[src/rtl/mod12_disp_pkg.sv]
// -----------------------------------------------------------------------------
// mod12_disp_pkg
// Shared constants and types for the mod-12 seven-segment display stage:
//   - active-low segment encodings ({g,f,e,d,c,b,a}) for digits 0..9, 'E', blank
//   - active-low anode patterns for "all off", ones digit and tens digit
//   - scan_sel_t naming which digit slot is being refreshed
//   - split_digits(): splits a 4-bit counter value into tens/ones digits
// No ports (package).
// -----------------------------------------------------------------------------
package mod12_disp_pkg;

    localparam int unsigned DIN_W   = 4;
    localparam int unsigned SEG_W   = 7;
    localparam int unsigned AN_W    = 4;
    localparam int unsigned DIGIT_W = 4;

    // Active-low segment patterns, bit order {g,f,e,d,c,b,a}.
    localparam logic [SEG_W-1:0] SEG_DIGIT [0:9] = '{
        7'b1000000,  // 0
        7'b1111001,  // 1
        7'b0100100,  // 2
        7'b0110000,  // 3
        7'b0011001,  // 4
        7'b0010010,  // 5
        7'b0000010,  // 6
        7'b1111000,  // 7
        7'b0000000,  // 8
        7'b0010000   // 9
    };
    localparam logic [SEG_W-1:0] SEG_E     = 7'b0000110;
    localparam logic [SEG_W-1:0] SEG_BLANK = 7'b1111111;

    // Active-low anode enables; an[3:2] are never driven low.
    localparam logic [AN_W-1:0] AN_OFF = 4'b1111;
    localparam logic [AN_W-1:0] AN_D0  = 4'b1110;
    localparam logic [AN_W-1:0] AN_D1  = 4'b1101;

    // Digit code fed to the decoder for an out-of-range counter value.
    localparam logic [DIGIT_W-1:0] DIGIT_ERR = 4'hE;

    typedef enum logic {
        ONES = 1'b0,
        TENS = 1'b1
    } scan_sel_t;

    typedef struct packed {
        logic               valid;
        logic [DIGIT_W-1:0] tens;
        logic [DIGIT_W-1:0] ones;
    } digits_t;

    // Split a mod-12 value into decimal digits; 12..15 are flagged invalid
    // and carry the error code in the ones position.
    function automatic digits_t split_digits(input logic [DIN_W-1:0] v);
        digits_t d;
        d.valid = 1'b1;
        d.tens  = '0;
        d.ones  = DIGIT_W'(v);
        if (v > DIN_W'(11)) begin
            d.valid = 1'b0;
            d.tens  = '0;
            d.ones  = DIGIT_ERR;
        end else if (v > DIN_W'(9)) begin
            d.tens  = DIGIT_W'(1);
            d.ones  = DIGIT_W'(v - DIN_W'(10));
        end
        return d;
    endfunction

endpackage : mod12_disp_pkg

[src/rtl/mod12_seg7_disp_decode.sv]
// -----------------------------------------------------------------------------
// seg7_decode
// Combinational BCD digit to active-low seven-segment decoder.
// Codes 10..15 all display 'E'.
// Ports:
//   digit  in  4  digit code
//   seg    out 7  segments {g,f,e,d,c,b,a}, active-low (combinational)
// -----------------------------------------------------------------------------
module seg7_decode
    import mod12_disp_pkg::*;
(
    input  logic [DIGIT_W-1:0] digit,
    output logic [SEG_W-1:0]   seg
);

    // Explicit case keeps the table lookup in range for every input code.
    always_comb begin
        seg = SEG_E;
        case (digit)
            4'd0:    seg = SEG_DIGIT[0];
            4'd1:    seg = SEG_DIGIT[1];
            4'd2:    seg = SEG_DIGIT[2];
            4'd3:    seg = SEG_DIGIT[3];
            4'd4:    seg = SEG_DIGIT[4];
            4'd5:    seg = SEG_DIGIT[5];
            4'd6:    seg = SEG_DIGIT[6];
            4'd7:    seg = SEG_DIGIT[7];
            4'd8:    seg = SEG_DIGIT[8];
            4'd9:    seg = SEG_DIGIT[9];
            default: seg = SEG_E;
        endcase
    end

endmodule : seg7_decode

[src/rtl/mod12_seg7_disp.sv]
// -----------------------------------------------------------------------------
// mod12_seg7_disp
// Display stage for a mod-12 counter: captures the value, splits it into two
// decimal digits and time-multiplexes them onto a common-anode 4-digit
// seven-segment display, with an all-anodes-off guard window at the start of
// every digit slot to prevent ghosting.
//
// Build option: define LEADING_ZERO_BLANK_EN to leave the tens digit fully
// dark when it is a leading zero (default: the tens digit shows '0').
//
// Parameters:
//   REFRESH_DIV  clock cycles per digit slot (>= 4)
//   GUARD_CYC    dark cycles at the start of each slot (1..REFRESH_DIV-2)
// Ports:
//   clk      in  1  system clock
//   rst      in  1  synchronous, active-high reset
//   din      in  4  counter value to display
//   din_vld  in  1  capture strobe for din
//   an       out 4  anode enables, active-low (registered)
//   seg      out 7  segments {g,f,e,d,c,b,a}, active-low (registered)
//   dp       out 1  decimal point, active-low, held off
// -----------------------------------------------------------------------------
module mod12_seg7_disp
    import mod12_disp_pkg::*;
#(
    parameter int unsigned REFRESH_DIV = 100_000,
    parameter int unsigned GUARD_CYC   = 16
) (
    input  logic             clk,
    input  logic             rst,
    input  logic [DIN_W-1:0] din,
    input  logic             din_vld,
    output logic [AN_W-1:0]  an,
    output logic [SEG_W-1:0] seg,
    output logic             dp
);

    localparam int unsigned CNT_W = $clog2(REFRESH_DIV);
    localparam logic [CNT_W-1:0] CNT_MAX   = CNT_W'(REFRESH_DIV - 1);
    localparam logic [CNT_W-1:0] GUARD_END = CNT_W'(GUARD_CYC);

`ifdef LEADING_ZERO_BLANK_EN
    localparam bit LZ_BLANK = 1'b1;
`else
    localparam bit LZ_BLANK = 1'b0;
`endif

    logic [DIN_W-1:0] din_q,     din_d;
    logic [CNT_W-1:0] ref_cnt_q, ref_cnt_d;
    scan_sel_t        scan_sel_q, scan_sel_d;
    logic [AN_W-1:0]  an_q,      an_d;
    logic [SEG_W-1:0] seg_q,     seg_d;

    logic             wrap_c;
    digits_t          digits_c;
    logic [DIGIT_W-1:0] dec_digit_c;
    logic [SEG_W-1:0] dec_seg_c;
    logic             tens_dark_c;

    // State register.
    always_ff @(posedge clk) begin
        if (rst) begin
            din_q      <= '0;
            ref_cnt_q  <= '0;
            scan_sel_q <= ONES;
            an_q       <= AN_OFF;
            seg_q      <= SEG_BLANK;
        end else begin
            din_q      <= din_d;
            ref_cnt_q  <= ref_cnt_d;
            scan_sel_q <= scan_sel_d;
            an_q       <= an_d;
            seg_q      <= seg_d;
        end
    end

    // Next state: capture and refresh counter. Capture and slot wrap are
    // independent, so a strobe on the wrap cycle simply does both.
    always_comb begin
        din_d      = din_q;
        ref_cnt_d  = ref_cnt_q + CNT_W'(1);
        scan_sel_d = scan_sel_q;
        wrap_c     = (ref_cnt_q == CNT_MAX);

        if (din_vld) begin
            din_d = din;
        end

        if (wrap_c) begin
            ref_cnt_d  = '0;
            scan_sel_d = (scan_sel_q == ONES) ? TENS : ONES;
        end
    end

    // Digit split and the single shared decoder, steered by the active slot.
    always_comb begin
        digits_c    = split_digits(din_q);
        dec_digit_c = (scan_sel_q == ONES) ? digits_c.ones : digits_c.tens;
        // Tens slot stays dark for invalid values, and for a leading zero
        // when blanking is enabled.
        tens_dark_c = !digits_c.valid
                   || (LZ_BLANK && (digits_c.tens == '0));
    end

    seg7_decode u_decode (
        .digit (dec_digit_c),
        .seg   (dec_seg_c)
    );

    // Output next values: guard window first, then the active digit.
    always_comb begin
        an_d  = AN_OFF;
        seg_d = SEG_BLANK;

        if (ref_cnt_q >= GUARD_END) begin
            if (scan_sel_q == ONES) begin
                an_d  = AN_D0;
                seg_d = dec_seg_c;
            end else if (!tens_dark_c) begin
                an_d  = AN_D1;
                seg_d = dec_seg_c;
            end
        end
    end

    assign an  = an_q;
    assign seg = seg_q;
    assign dp  = 1'b1;

endmodule : mod12_seg7_disp
[config.mk]
export PLATFORM = ihp-sg13g2
export DESIGN_NAME = mod12_seg7_disp
export DESIGN_NICKNAME = d
export VERILOG_FILES = /design/src/rtl/mod12_disp_pkg.sv /design/src/rtl/mod12_seg7_disp_decode.sv /design/src/rtl/mod12_seg7_disp.sv
export SDC_FILE = /design/constraint.sdc
export NUM_CORES = 1
export LEC_CHECK = 0
export ABC_AREA = 1
export BUFFER_PORTS_ARGS = -buffer_cell sg13g2_buf_2
export CAP_MARGIN = 20
export CORE_MARGIN = 25
export CORE_UTILIZATION = 61
export CTS_CLUSTER_SIZE = 4
export DETAILED_ROUTE_END_ITERATION = 10
export PLACE_DENSITY = 0.9
export SYNTH_ARGS = -nofsm -noshare
export SYNTH_HDL_FRONTEND = slang
export SYNTH_HIERARCHICAL = 1
export SYNTH_SLANG_ARGS = --single-unit
[constraint.sdc]
create_clock -name clk -period 2.23 [get_ports clk]
set_input_delay 0.3345 -clock clk [delete_from_list [all_inputs] [get_ports clk]]
set_output_delay 0.3345 -clock clk [all_outputs]
set_load 0.02 [all_outputs]
==> metrics.txt, run 1 <==
status=complete, no violations; grt ovf=0; row count=17; CTS tree=built; Setup Viol. Count Final=0; placer congestion estimate=~0.50; Routed wire per std cell=around 17 um; YS warnings=4; Vias per Instance=roughly 5.2; drt first pass iters=4; final net count=245; H-tree Lvls=3; hold crit path type=in -> reg; initial antenna violation count=0; MaxCap Viol Count=0; fraction of layout cells with a size suffix above 1=about an eighth; die area=between 10000 and 15000 um2; area grow syn2layout=16.5%; pwr dens=about 310 nW/um2; Final Hold Fails=0; via count=roughly 1200; top cell type by total area after synthesis=dfrbpq_1; crit start category=flop; n_taps=0; CTS root buf=buf_2; Sw Pwr=roughly 150 uW; min Tclk post-route=1420 ps; Required @ worst endpoint=approximately 2400 ps; RSZ-0062 raised after global routing=false; Reg power frac=around three quarters; Critical Path AT=1540 ps; clock skew=6.75 ps; hold_buf cts=0; sequential fraction of the synthesis area=55.8%; CTS Sinks=31; DRC viols=0; Clk pwr share=19.5%; Synth cell types=20; critical path class=reg -> reg; P_int=834 uW; Max clock buf depth=2; Die Wd=117 um; Worst slew margin=between 80% and 90%; worst slew pin tran=between 200 and 300 ps; power share of the combinational group=under 10%; setup TNS=0 ps; Peak Freq=around 700 MHz; max-fanout violation count=0; share of the synthesized area in the top cell type=a little under three fifths; violation count after the first detailed-route iteration=~110; vias in the first global route=roughly 1200; VDD IR-drop max=around 0.0024 V; Synth Flop Type=dfrbpq_1; Slew Viols, Final=0; Mapped Cells=~180; critical path fanouts, max=4; number of I/O port buffers=15; Post-CTS Setup Bufs=0; Post-Syn Area per Cell=around 15 um2; # fillers=between 150 and 200; Core Region=about 4300 um2; final WL=about 4000 um; Initial Util=between 60% and 70%; Antenna Cells=0; largest net degree at the start of global routing=9; fin crit share=63.7%; utilization after layout=between 70% and 80%; multi-input logic area=about 1000 um2; IO Pins=19; final antenna-violating net count=0; clk slew on worst S/H paths=roughly 50 ps; Yosys reg bits=31; Reg area=between 1500 and 2000 um2; Skew-Pair Late Insertion Delay=about 230 ps; hpwl dp=approximately 3300 um; post-cts resize count=0; first-pass GRT wire length=a little under 7000 um; Mapped Area=2720 um2; gr usage total=4.55%; Synth area leaders=dfrbpq_1, nor2_1, nor3_1; Net Sw Frac=around 15%; number of buffers created by CTS=9; die extent in y=between 100 and 150 um; LEAKAGE=~82 nW; kind of end point of the critical path=flop
layout by cell type (no fill, tap or decap):
master,synthesis,routed
tiehi,1,34
inv_1,30,31
nor2_1,31,31
dfrbpq_1,31,31
buf_2,0,24
nor3_1,22,22
nand2_1,17,17
nand3_1,8,8
a21oi_1,7,7
o21ai_1,7,7
nand2b_1,7,7
nor3_2,4,4
nand4_1,4,4
buf_1,4,2
nor2b_1,2,2
a22oi_1,1,1
inv_2,1,1
nand2_2,1,1
and2_1,1,1
nor4_1,1,1
xnor2_1,1,1
sequential cells by signal, indices dropped and copies added (netlist names):
register and count:
seg 7, ref_cnt_q 17, din_q 4, scan_sel_q 1, an 2
synthesized netlist by cell type (all sizes together), types with 2 or more instances:
master and number:
nor3 26, buf 4, dfrbpq 31, nor2 31
nand4 4, nor2b 2, nand2b 7, nand2 18
inv 31, a21oi 7, nand3 8, o21ai 7
power groups by stage:
| stage | Clock [mW] | Combinational (mW) | Sequential (mW) |
|---|---|---|---|
| floorplan | 0 | 0.0408 | 0.747 |
| global placement | 0 | 0.0486 | 0.748 |
| detailed placement | 0 | 0.0498 | 0.748 |
| CTS | 0.200 | 0.0500 | 0.738 |
| global route | 0.223 | 0.0599 | 0.738 |
| finish | 0.192 | 0.0519 | 0.739 |
area by class of cell:
| type | instances | share of cell area (%) |
|---|---|---|
| flip-flops and latches | 31 | 47.9 |
| multi-input cells | 114 | 31.4 |
| tie cells | 34 | 7.79 |
| inverters | 31 | 5.38 |
| repair buffers | 17 | 4.75 |
| clock buffers | 9 | 2.58 |
| clock inverters | 1 | 0.172 |
worst paths after layout:
check | from | endpoint | slack, ps | cells after the start
worst max register to register | ref_cnt_q[0] | ref_cnt_q[16] | 810 | 9
worst min register to register | ref_cnt_q[0] | ref_cnt_q[0] | 300 | 1
worst min-delay path | rst | scan_sel_q | 240 | 2
worst max-delay path | ref_cnt_q[0] | ref_cnt_q[16] | 810 | 9
worst max-delay path, stage by stage (launching register included):
cell and delay (ps):
dfrbpq_1 220, nand2_2 70, nor3_2 130, nand4_1 170, nor3_2 170, nand3_1 190
nor3_2 150, nand3_1 110, nand2_1 60, nor2_1 40
stage by stage:
step	area [um2]	hold WS [ps]	instances	setup slack [ps]	power [mW]
floorplan	2960	269	214	1050	0.788
global placement	3080	292	227	898	0.797
detailed placement	3080	293	227	823	0.798
CTS	3170	228	237	814	0.989
global route	3170	211	237	665	1.02
finish	3170	237	237	810	0.982
kinds of logic after synthesis:
kind of cell | share of synthesized area, %
AO/OA/AOI/OAI | 5.07
XOR/XNOR | 0.534
buffers and inverters | 7.34
flip-flops | 55.8
other | 0.267
AND/OR/NAND/NOR | 31.0
metal layers:
layer | vias to the layer above | global-route usage, % | share of wire, % | wire length, um
Metal5 | - | 0 | 0 | 0
Metal4 | 0 | 0.203 | 3.0 | 121
Metal3 | 25 | 6.63 | 41 | 1650
Metal2 | 514 | 12.0 | 56 | 2280
Metal1 | 682 | - | - | -
No activity file was read; power rests on OpenSTA's default activity.
==> inputs of run 2 (changes only) <==
--- a/config.mk
+++ b/config.mk
@@ -5,14 +5,14 @@
 export SDC_FILE = /design/constraint.sdc
 export NUM_CORES = 1
 export LEC_CHECK = 0
-export ABC_AREA = 1
+export ABC_AREA = 0
 export BUFFER_PORTS_ARGS = -buffer_cell sg13g2_buf_2
 export CAP_MARGIN = 20
 export CORE_MARGIN = 25
-export CORE_UTILIZATION = 61
+export CORE_UTILIZATION = 52
 export CTS_CLUSTER_SIZE = 4
 export DETAILED_ROUTE_END_ITERATION = 10
-export PLACE_DENSITY = 0.9
+export PLACE_DENSITY = 0.81
 export SYNTH_ARGS = -nofsm -noshare
 export SYNTH_HDL_FRONTEND = slang
 export SYNTH_HIERARCHICAL = 1
==> constraint.sdc (replaced) <==
create_clock -name clk -period 1.3 [get_ports clk]
set_input_delay 0.195 -clock clk [delete_from_list [all_inputs] [get_ports clk]]
set_output_delay 0.195 -clock clk [all_outputs]
set_load 0.02 [all_outputs]
==> metrics.txt, run 2 <==
status=complete, no violations (unchanged); LEAKAGE=130 nW (was 82.1 nW); first-pass GRT wire length=6460 um (was 6880 um); worst slew pin tran=294 ps (was 278 ps); Placed Instances=215 (was 227); Required @ worst endpoint=1390 ps (was 2350 ps); Core Region=5270 um2 (was 4260 um2); Peak Freq=871 MHz (was 704 MHz); clock skew=3.88 ps (was 6.75 ps); hpwl dp=2980 um (was 3330 um); most frequent cells in the layout=tiehi, dfrbpq_1, nor2_1, buf_2, a21oi_1 (was tiehi, inv_1, nor2_1, dfrbpq_1, buf_2); multi-input logic area=1180 um2 (was 994 um2); Worst slew margin=88.3% (was 88.9%); CTS root buf=buf_4 (was buf_2); number of buffers created by CTS=9 (unchanged); gr usage total=3.83% (was 4.55%); Post-Syn Area per Cell=17.1 um2 (was 15.0 um2); clk slew on worst S/H paths=40 ps (was 50 ps); Critical Path AT=1240 ps (was 1540 ps); initial antenna violation count=0 (unchanged); CP max-delay cell=nand4_1 (was dfrbpq_1); crit-path cells=nor3_1, nand4_1, o21ai_1, buf_1, nor2_1 (was nand2_2, nor3_2, nand4_1, nor3_2, nand3_1, nor3_2, nand3_1, nand2_1, nor2_1); Die Wd=124 um (was 117 um); Synth area leaders=dfrbpq_1, xor2_1, a21oi_1 (was dfrbpq_1, nor2_1, nor3_1); number of I/O port buffers=15 (unchanged); most numerous cell in the Yosys netlist=dfrbpq_1; VDD IR-drop max=0.00477 V (was 0.00238 V); IO Pins=19 (unchanged); MaxCap Viol Count=0 (unchanged); final antenna-violating net count=0 (unchanged); YS warnings=4 (unchanged); crit start category=flop (unchanged); kind of end point of the critical path=flop (unchanged); RSZ-0062 raised after global routing=false (unchanged); Largest register FFs=17 (unchanged); H-tree Lvls=3 (unchanged); Routed wire per std cell=17.2 um (was 17.1 um); die extent in y=124 um (was 117 um); fraction of layout cells with a size suffix above 1=13.2% (was 12.7%); fin crit share=88.3% (was 63.7%); Max stage delay on crit path=230 ps (was 220 ps); max-fanout violation count=0 (unchanged); final WL=3900 um (was 4040 um); largest reg by FF count=ref_cnt_q (unchanged); Final Hold Fails=0 (unchanged); Initial Util=53.9% (was 63.9%); Synth cell types=29 (was 20); top cell type by total area after synthesis=dfrbpq_1 (unchanged); Final Non-Filler Cells=227 (was 237); hold crit path type=in -> reg (unchanged); die area=15400 um2 (was 13600 um2); Vias per Instance=5.18 (was 5.15); Mapped Area=2840 um2 (was 2720 um2); Reg area=1520 um2 (unchanged); top cells by count, synth=dfrbpq_1, nor2_1, a21oi_1 (was dfrbpq_1, nor2_1, inv_1); pwr dens=542 nW/um2 (was 310 nW/um2); final net count=235 (was 245); critical path class=reg -> reg (unchanged); n_taps=0 (unchanged); Skew-Pair Late Insertion Delay=220 ps (was 230 ps); drt first pass iters=4 (unchanged); CTS Sinks=31 (unchanged); most common cell after layout, fill and taps aside=tiehi (unchanged); via count=1175 (was 1221); vias in the first global route=1200 (was 1234); Slew Viols, Final=0 (unchanged); Setup Viol. Count Final=0 (unchanged); Antenna Cells=0 (unchanged); Yosys reg bits=31 (unchanged); Max clock buf depth=2 (unchanged); critical path fanouts, max=8 (was 4); row count=19 (was 17); min Tclk post-route=1150 ps (was 1420 ps); area grow syn2layout=17.4% (was 16.5%); violation count after the first detailed-route iteration=68 (was 109); grt ovf=0 (unchanged); sequential fraction of the synthesis area=53.4% (was 55.8%); Synth Flop Type=dfrbpq_1 (unchanged); DRC viols=0 (unchanged); post-cts resize count=0 (unchanged); placer congestion estimate=0.499 (about the same); # fillers=304 (was 189); Mapped Cells=166 (was 181); share of the synthesized area in the top cell type=53.4% (was 55.8%); CTS tree=built (unchanged); setup TNS=0 ps (unchanged); largest net degree at the start of global routing=9 (unchanged)
-- run 2: changes by cell type after synthesis, sizes merged, moves of 4 or more --
cell / change
a21oi: +6
nor2: -15
xor2: +11
o21ai: +4
and2: +5
or3: +4
nand2: -6
buf: +5
inv: -25
or2: +8
nor3: -23
-- run 2: per-stage QoR --
step                hold WS [ps]  area (um2)  setup WS (ps)  power (mW)  util, %
finish                       150        3340            152        1.81     63.3
global route                 124        3340           54.1        1.88     63.3
CTS                          141        3320           90.6        1.82     63.0
detailed placement           304        3180            104        1.36     60.4
global placement             295        3180            124        1.36     60.4
floorplan                    248        3080            208        1.35        -
-- run 2: where the power goes --
part | switching, mW | internal, mW
registers | 0.00835 | 1.27
clock network | 0.203 | 0.254
logic | 0.0480 | 0.0296
total | 0.259 | 1.55
-- run 2: worst paths after layout --
| path | start | depth (start not counted) | slack (ps) | endpoint |
|---|---|---|---|---|
| max reg2reg | ref_cnt_q[5] | 5 | 150 | ref_cnt_q[5] |
| max | ref_cnt_q[5] | 5 | 150 | ref_cnt_q[5] |
| min | din[1] | 3 | 150 | din_q[1] |
| min reg2reg | din_q[0] | 2 | 310 | din_q[0] |
-- run 2: what timing repair did --
action | in CTS | in global routing
setup buffers | 0 | 2
hold buffers | 0 | 0
setup endpoints to repair | 0 | 4
-- run 2: critical path, delay by kind of cell, from the launching register on --
family / cells / cell delay [ps]
buf+inv: 1 / 180
simple gates: 3 / 490
flops: 1 / 210
compound gates: 1 / 150
-- run 2: area by class of cell --
type / count / area share, %
clock inverters: 1 / 0.163
flip-flops and latches: 31 / 45.5
multi-input cells: 119 / 35.3
repair buffers: 27 / 6.74
clock buffers: 9 / 3.92
tie cells: 34 / 7.40
inverters: 6 / 0.979
-- run 2: cells by family after synthesis --
family                 after synthesis  share of synthesized area (%)
AND/OR/NAND/NOR                     80                           26.2
flip-flops                          31                           53.4
AO/OA/AOI/OAI                       25                           8.04
buffers and inverters               15                           4.85
XOR/XNOR                            14                           7.15
other                                1                          0.255
-- run 2: routing by layer --
metal	global-route usage, %	routed length [um]
Metal5	0	0
Metal4	0	53
Metal3	6.45	1960
Metal2	9.19	1880
